$ cat config.mk
export PLATFORM = asap7
export DESIGN_NAME = ee354_numlock_code_tx
export DESIGN_NICKNAME = d
export VERILOG_FILES = /design/src/rtl/ee354_numlock_code_tx.sv
export SDC_FILE = /design/constraint.sdc
export NUM_CORES = 1
export LEC_CHECK = 0
export ABC_AREA = 1
export ABC_CLOCK_PERIOD_IN_PS = 506
export BUFFER_PORTS_ARGS = -buffer_cell BUFx4_ASAP7_75t_R
export CORE_MARGIN = 1
export CORE_UTILIZATION = 38
export CORNER = TC
export DETAILED_ROUTE_END_ITERATION = 12
export PLACE_DENSITY = 0.68
export SKIP_LAST_GASP = 1
export SYNTH_ARGS = -nofsm -noshare
export SYNTH_HDL_FRONTEND = slang
export SYNTH_SLANG_ARGS = --single-unit
$ cat constraint.sdc
# times in ps, capacitances in fF
create_clock -name clk -period 506 [get_ports clk]
set_clock_uncertainty 5 [all_clocks]
set_input_delay 25.3 -clock clk [delete_from_list [all_inputs] [get_ports clk]]
set_output_delay 25.3 -clock clk [all_outputs]
set_load 3 [all_outputs]
$ cat src/rtl/ee354_numlock_code_tx.sv
// Automatic combination sender for the numlock state machine: replays a stored code
// as U/Z press/release pulses, then waits for Unlock and reports Pass or Fail.
//
// state     | meaning
// ----------+-------------------------------------------------------------
// S_IDLE    | waiting for Start; latches Code on an accepted Start
// S_PRESS   | U or Z held high for HOLD_CYC cycles (current MSB of sh)
// S_RELEASE | U=Z=0 for GAP_CYC cycles, then shift to next bit
// S_WAIT    | watching Unlock for up to UNLOCK_TO cycles
// S_DONE    | one-cycle Done pulse with Pass/Fail valid
module ee354_numlock_code_tx #(
    parameter int CODE_W    = 4,
    parameter int HOLD_CYC  = 2,
    parameter int GAP_CYC   = 2,
    parameter int UNLOCK_TO = 16
) (
    input  logic              clk,
    input  logic              reset_n,
    input  logic              Start,
    input  logic [CODE_W-1:0] Code,
    input  logic              Unlock,
    output logic              U,
    output logic              Z,
    output logic              Busy,
    output logic              Done,
    output logic              Pass,
    output logic              Fail
);

    localparam int MAX_HG  = (HOLD_CYC > GAP_CYC) ? HOLD_CYC : GAP_CYC;
    localparam int MAX_CYC = (MAX_HG > UNLOCK_TO) ? MAX_HG : UNLOCK_TO;
    localparam int CYC_W   = $clog2(MAX_CYC + 1);
    localparam int BIT_W   = $clog2(CODE_W + 1);

    // Down-counter load values: a phase of N cycles counts N-1 .. 0.
    localparam logic [CYC_W-1:0] HOLD_LD = CYC_W'(HOLD_CYC - 1);
    localparam logic [CYC_W-1:0] GAP_LD  = CYC_W'(GAP_CYC - 1);
    localparam logic [CYC_W-1:0] WAIT_LD = CYC_W'(UNLOCK_TO - 1);
    localparam logic [BIT_W-1:0] BITS_LD = BIT_W'(CODE_W);

    typedef enum logic [2:0] {
        S_IDLE,
        S_PRESS,
        S_RELEASE,
        S_WAIT,
        S_DONE
    } state_t;

    state_t            state, state_nxt;
    logic [CYC_W-1:0]  cyc_cnt, cyc_nxt;
    logic [BIT_W-1:0]  bit_cnt, bit_nxt;
    logic [CODE_W-1:0] sh, sh_nxt;
    logic              u_nxt, z_nxt, busy_nxt, done_nxt, pass_nxt, fail_nxt;

    always_ff @(posedge clk or negedge reset_n) begin
        if (!reset_n) begin
            state   <= S_IDLE;
            cyc_cnt <= '0;
            bit_cnt <= '0;
            sh      <= '0;
            U       <= 1'b0;
            Z       <= 1'b0;
            Busy    <= 1'b0;
            Done    <= 1'b0;
            Pass    <= 1'b0;
            Fail    <= 1'b0;
        end else begin
            state   <= state_nxt;
            cyc_cnt <= cyc_nxt;
            bit_cnt <= bit_nxt;
            sh      <= sh_nxt;
            U       <= u_nxt;
            Z       <= z_nxt;
            Busy    <= busy_nxt;
            Done    <= done_nxt;
            Pass    <= pass_nxt;
            Fail    <= fail_nxt;
        end
    end

    always_comb begin
        state_nxt = state;
        cyc_nxt   = cyc_cnt;
        bit_nxt   = bit_cnt;
        sh_nxt    = sh;
        pass_nxt  = Pass;
        fail_nxt  = Fail;
        case (state)
            S_IDLE: begin
                if (Start) begin
                    sh_nxt    = Code;
                    bit_nxt   = BITS_LD;
                    cyc_nxt   = HOLD_LD;
                    pass_nxt  = 1'b0;
                    fail_nxt  = 1'b0;
                    state_nxt = S_PRESS;
                end
            end
            S_PRESS: begin
                if (cyc_cnt == '0) begin
                    cyc_nxt   = GAP_LD;
                    state_nxt = S_RELEASE;
                end else begin
                    cyc_nxt = cyc_cnt - CYC_W'(1);
                end
            end
            S_RELEASE: begin
                if (cyc_cnt == '0) begin
                    bit_nxt = bit_cnt - BIT_W'(1);
                    sh_nxt  = sh << 1;
                    if (bit_cnt != BIT_W'(1)) begin
                        cyc_nxt   = HOLD_LD;
                        state_nxt = S_PRESS;
                    end else begin
                        cyc_nxt   = WAIT_LD;
                        state_nxt = S_WAIT;
                    end
                end else begin
                    cyc_nxt = cyc_cnt - CYC_W'(1);
                end
            end
            S_WAIT: begin
                // Unlock wins over a timeout landing in the same cycle.
                if (Unlock) begin
                    pass_nxt  = 1'b1;
                    state_nxt = S_DONE;
                end else if (cyc_cnt == '0) begin
                    fail_nxt  = 1'b1;
                    state_nxt = S_DONE;
                end else begin
                    cyc_nxt = cyc_cnt - CYC_W'(1);
                end
            end
            S_DONE: begin
                state_nxt = S_IDLE;
            end
            default: begin
                state_nxt = S_IDLE;
            end
        endcase

        // Outputs are decoded from the next state so they come straight off flops.
        u_nxt    = (state_nxt == S_PRESS) &  sh_nxt[CODE_W-1];
        z_nxt    = (state_nxt == S_PRESS) & ~sh_nxt[CODE_W-1];
        busy_nxt = (state_nxt != S_IDLE);
        done_nxt = (state_nxt == S_DONE);
    end

endmodule

==> results_dict.tcl, run 1 <==
set metrics [dict create \
    status "finished, final reports clean" \
    layout.area.seq_um2 7.58 \
    path_common_cell "NAND2x2" \
    synth_ff_type "DFFASRHQNx1" \
    cp_max_fo 7 \
    diodes 0 \
    die_w_um 9.33 \
    final_layout_size_suffix_gt1_frac 0.306 \
    grt_pass1_wl_um 590 \
    fmax_mhz 3310 \
    final_cell_area_um2 24.3 \
    min_period_over_period 0.597 \
    post_drt_via_cell_ratio 5.48 \
    cp_top_family "simple AND/OR/NAND/NOR gates" \
    detail_route.wirelength.m2_um 139 \
    cts.htree.levels 1 \
    top_usage_layer "M2" \
    cp-end-kind "flop" \
    yosysWarningCount 1 \
    die_area_um2 87.1 \
    port_buffers 13 \
    final_cell_mix "DFFASRHQNx1, TIEHIx1, INVx1, OAI21x1" \
    syn_inst 144 \
    hp-start "Start" \
    clk_latency_ps 46 \
    crit_slowest_cell "DFFASRHQNx1" \
    use_m3 0.111 \
    synth_area_um2 20.4 \
    grt_usage 0.0529 \
    drc 0 \
    grt_max_degree 21 \
    finalHoldViolCount 0 \
    cts-resized-gates 0 \
    m4_length_um 21 \
    place_area_um2 23.9 \
    r2r_cells 6 \
    min_to "Busy" \
    ir_drop_uv 2420 \
    tns_ps 0 \
    cts-root-buf "BUFx2" \
    critical_path_class "reg -> reg" \
    tightest_slew_ps 89.3 \
    async_flop_share 1.00 \
    path_clk_slew_ps 36 \
    maxSlewViolCount 0 \
    rsz0062_at_grt "no" \
    postRouteAntennaNets 0 \
    crit_path_start_kind "flop" \
    period_minus_slack_ps 302 \
    grt_util_m4 0.0108 \
    drv_cap 0 \
    r2r_setup_slack_ps 204 \
    hp-class "in -> reg" \
    cts_tree "built" \
    syn_avg_cell_area_um2 0.142 \
    critPathRequiredTime_ps 542 \
    clk_path_buf_depth 2 \
    utilization 0.475 \
    routed_wl_um 345 \
    fillerInstances 267 \
    io_pins 14 \
    area_delta_synth_final_pct 18.8 \
    leakage_nw 15.8 \
    synth-seq-cells 20 \
    max_stage_delay_ps 88 \
    multi_input_area_um2 11.2 \
    fp-row-count 26 \
    yosysUniqueCellTypes 30 \
    grt_pass1_vias 1275 \
    r2r-start "cyc_cnt[0]" \
    routabilityCongestion 0.571 \
    grt_remaining_overflow 0 \
    setup_viol 0 \
    coreArea_um2 51.2 \
    reg2reg_to "Z" \
    chipHeight_um 9.33 \
    crit_buf_inv 0 \
    min_path_cells 2 \
    arrival_ps 338 \
    dr.pass1.iters 3 \
    dr_total_vias 1272 \
    start_util 0.399 \
    slew_headroom 0.721 \
    yosysSeqAreaShare 0.371 \
    final_nets 190 \
    cts_sinks 20 \
    p_per_area_nw_per_um2 12100 \
    crit_chain "NAND2x2, NOR3x2, AOI21x1, OAI21x1, NAND2x2, NOR2x2" \
    post_drt_wl_per_cell_um 1.49 \
    cts_made_buffers 3 \
    drt_iter0_drc 42 \
    m3WireLength_um 180 \
    dp_hpwl_um 289 \
    holdWs_ps 5.25 \
    use_m2 0.124 \
]
==> where the power goes <==
group / switching, W / total, W / internal [W] / leakage (nW)
clock: 0.0000140 / 0.0000202 / 0.00000623 / 0.205
combinational: 0.000118 / 0.000189 / 0.0000709 / 12.4
sequential: 0.0000184 / 0.0000845 / 0.0000661 / 3.21
==> kinds of logic after synthesis <==
kind of cell	share of synthesized area
and+or+nand+nor	0.341
AOI/OAI and AO/OA	0.185
buffers and inverters	0.0770
DFF	0.371
xor gates and xnor gates	0.0235
other	0.00214
==> cells in the mapped netlist (2+ instances only) <==
cell         count  area [µm²]
AND2x2           2       0.175
AND3x1           7       0.612
AO21x1           9       0.787
AO221x1          2       0.292
AOI21x1          5       0.583
DFFASRHQNx1     20        7.58
INVx1           20       0.875
INVx2            3       0.175
NAND2x1         10       0.875
NAND2x2         13        1.90
NAND3x1          5       0.802
NOR2x1           8       0.700
NOR2x2           8        1.17
OA21x2           2       0.204
OAI21x1         14        1.63
XNOR2x2          2       0.321
==> worst reg2reg max path, stage delays in order, from the launching register on <==
cell	delay, ps
DFFASRHQNx1	88
NAND2x2	37
NOR3x2	30
AOI21x1	37
OAI21x1	48
NAND2x2	35
NOR2x2	16
==> final cells by class <==
class,count,area share
Multi-Input combinational cell,95,0.463
Sequential cell,20,0.312
Timing Repair Buffer,16,0.0636
Tap cell,52,0.0624
Inverter,26,0.0540
Tie cell,20,0.0360
Clock buffer,3,0.00900
==> flip-flops by register name, summed over array words and instances (netlist names) <==
name / count
sh: 4
bit_cnt: 3
cyc_cnt: 5
Pass: 1
Busy: 1
Fail: 1
Z: 1
Done: 1
state: 2
U: 1
==> stage by stage <==
step           cells  power, W  worst slack, ps
6_report         232  0.000294              204
4_1_cts          232  0.000296              204
5_1_grt          232  0.000306              192
2_1_floorplan    163  0.000255              238
3_5_place_dp     226  0.000276              210
3_3_place_gp     226  0.000274              212
==> layer usage <==
layer | up-vias | share of wire
M4 | 3 | 0.061
M6 | 0 | 0
M3 | 49 | 0.52
M1 | 513 | -
M5 | 0 | 0.0087
M7 | - | 0
M2 | 707 | 0.40
==> repair_timing <==
action / in CTS / in global routing
setup buffers: 0 / 0
endpoints found under the hold margin: 21 / 0
hold buffers: 3 / 0
==> worst max-delay path by stage <==
stage,startpoint,endpoint,slack (ps),cells past startpoint
2_1_floorplan,cyc_cnt[0],cyc_cnt[0],238,7
6_report,cyc_cnt[0],Z,204,6
4_1_cts,cyc_cnt[0],Z,204,6
5_1_grt,cyc_cnt[0],Z,192,6
3_3_place_gp,cyc_cnt[0],U,212,6
3_5_place_dp,cyc_cnt[0],Z,210,6
(Power assumes the default switching activity.)
==> run 2, diff against run 1 <==
Settings changed: ABC_CLOCK_PERIOD_IN_PS 506 to 290.
Clock period 506 ps to 290 ps, I/O delays scaled along.
==> run 2 against run 1 <==
  * Clock power increased by 96%
  * Combinational power increased by 89%
  * Maximum frequency increased by 8.8%
  * Worst setup slack got worse by 190 ps
  * Sequential share of layout area decreased by 1.2 points
  * Via count increased by 6.2%
  * First-iteration DRC count decreased by 67%
  * Critical endpoint is now cyc_cnt[2]
  * Largest power group unchanged
==> results_dict.tcl, run 2 (same netlist as run 1, synthesis figures left out) <==
set metrics [dict create \
    dr_total_vias 1351 \
    cts_tree "built" \
    setup_viol 0 \
    grt_pass1_wl_um 603 \
    final_cell_mix "DFFASRHQNx1, TIEHIx1, INVx1, OAI21x1" \
    period_minus_slack_ps 278 \
    drt_iter0_drc 14 \
    critPathRequiredTime_ps 319 \
    area_delta_synth_final_pct 23.6 \
    grt_max_degree 21 \
    fp-row-count 26 \
    final_nets 201 \
    top_register "cyc_cnt" \
    fillerInstances 275 \
    cts_sinks 20 \
    cts_made_buffers 3 \
    die_area_um2 87.1 \
    leakage_nw 17.2 \
    port_buffers 13 \
    post_layout_nonfiller_instances 244 \
    fmax_mhz 3600 \
    diodes 0 \
    postRouteAntennaNets 0 \
    largest_reg_flops 5 \
    io_pins 14 \
    routed_wl_um 351 \
    dp_hpwl_um 289 \
    dr.pass1.iters 3 \
    maxSlewViolCount 0 \
    cts.htree.levels 1 \
    top_regs "cyc_cnt: 5 flops, sh: 4 flops, bit_cnt: 3 flops" \
    clk_latency_ps 49 \
    drc 0 \
    hp-class "in -> async" \
    arrival_ps 307 \
    post_drt_via_cell_ratio 5.54 \
    clk_path_buf_depth 2 \
    finalHoldViolCount 0 \
    slew_headroom 0.720 \
    ir_drop_uv 4570 \
    min_period_over_period 0.957 \
    start_util 0.399 \
    path_clk_slew_ps 40 \
    die_w_um 9.33 \
    p_per_area_nw_per_um2 21200 \
    grt_pass1_vias 1301 \
    grt_remaining_overflow 0 \
    final_layout_size_suffix_gt1_frac 0.349 \
    cp-end-kind "flop" \
    rsz0062_at_grt "no" \
    status "finished, final reports clean" \
    dp.cells 232 \
    cp_max_fo 5 \
    cts-root-buf "BUFx2" \
    tightest_slew_ps 89.5 \
    chipHeight_um 9.33 \
    grt_usage 0.0539 \
    routabilityCongestion 0.532 \
    drv_cap 0 \
    critical_path_class "reg -> reg" \
    coreArea_um2 51.2 \
    crit_path_start_kind "flop" \
    post_drt_wl_per_cell_um 1.44 \
    tns_ps 0 \
]
run 2: cell count changes in the layout (fill, tap and decap cells not counted), sizes merged:
cell / change
BUF: +11
INV: +1
run 2: path summary, 6_finish.rpt:
| check | startpoint | endpoint | slack (ps) | cells past startpoint |
|---|---|---|---|---|
| worst min-delay path | reset_n | Pass | 2 | 3 |
| worst min register to register | bit_cnt[2] | bit_cnt[2] | 55 | 1 |
| worst max-delay path | cyc_cnt[2] | cyc_cnt[2] | 12 | 7 |
| worst max register to register | cyc_cnt[2] | cyc_cnt[2] | 12 | 7 |
| min in group clk | Unlock | Pass | 5 | 3 |
| max in group asynchronous | reset_n | state[1] | 250 | 3 |
run 2: worst max-delay path, cell delays in order, from the launching register on:
cell	delay, ps
DFFASRHQNx1	83
NAND2x2	32
NOR2x2	19
NAND2x2	26
OAI21x1	32
NOR2x2	31
NAND3x1	19
NAND2x2	13
run 2: routing by layer:
layer,share of wire,routed length (µm),global-route usage
M6,0,0,0
M2,0.37,129,0.115
M7,0,0,0
M3,0.54,190,0.117
M4,0.074,26,0.0173
M5,0.011,4,0.00979
run 2: repair_timing:
| action | CTS | global route |
|---|---|---|
| gates resized for setup | 0 | 0 |
| setup buffers | 0 | 1 |
| hold buffers | 7 | 0 |
| setup endpoints to repair | 0 | 5 |
| hold endpoints to repair | 26 | 0 |
run 2: stage by stage:
step | util | hold WS [ps] | worst slack (ps) | instance area, µm² | power [W]
after CTS | 0.492 | 2.90 | 7.69 | 25.2 | 0.000537
after global placement | 0.476 | 19.9 | 15.9 | 24.4 | 0.000491
after floorplan | - | -11.7 | 22.4 | 21.3 | 0.000445
final | 0.494 | 1.52 | 12.4 | 25.3 | 0.000536
after global routing | 0.494 | 2.58 | 0.156 | 25.3 | 0.000558
after detailed placement | 0.476 | 20.7 | 13.1 | 24.4 | 0.000495
run 2: where the power goes:
group	leakage [nW]	internal, W	switching, W
clock	0.281	0.0000122	0.0000274
combinational	13.7	0.000137	0.000220
sequential	3.21	0.000115	0.0000240
total	17.2	0.000265	0.000271
run 2: area by class of cell:
cell class	instances	area [µm²]	share of cell area
Clock buffer	3	0.219	0.00866
Clock inverter	1	0.0729	0.00289
Inverter	26	1.31	0.0519
Multi-Input combinational cell	95	11.2	0.445
Sequential cell	20	7.58	0.300
Tap cell	52	1.52	0.0600
Tie cell	20	0.875	0.0346
Timing Repair Buffer	27	2.45	0.0969
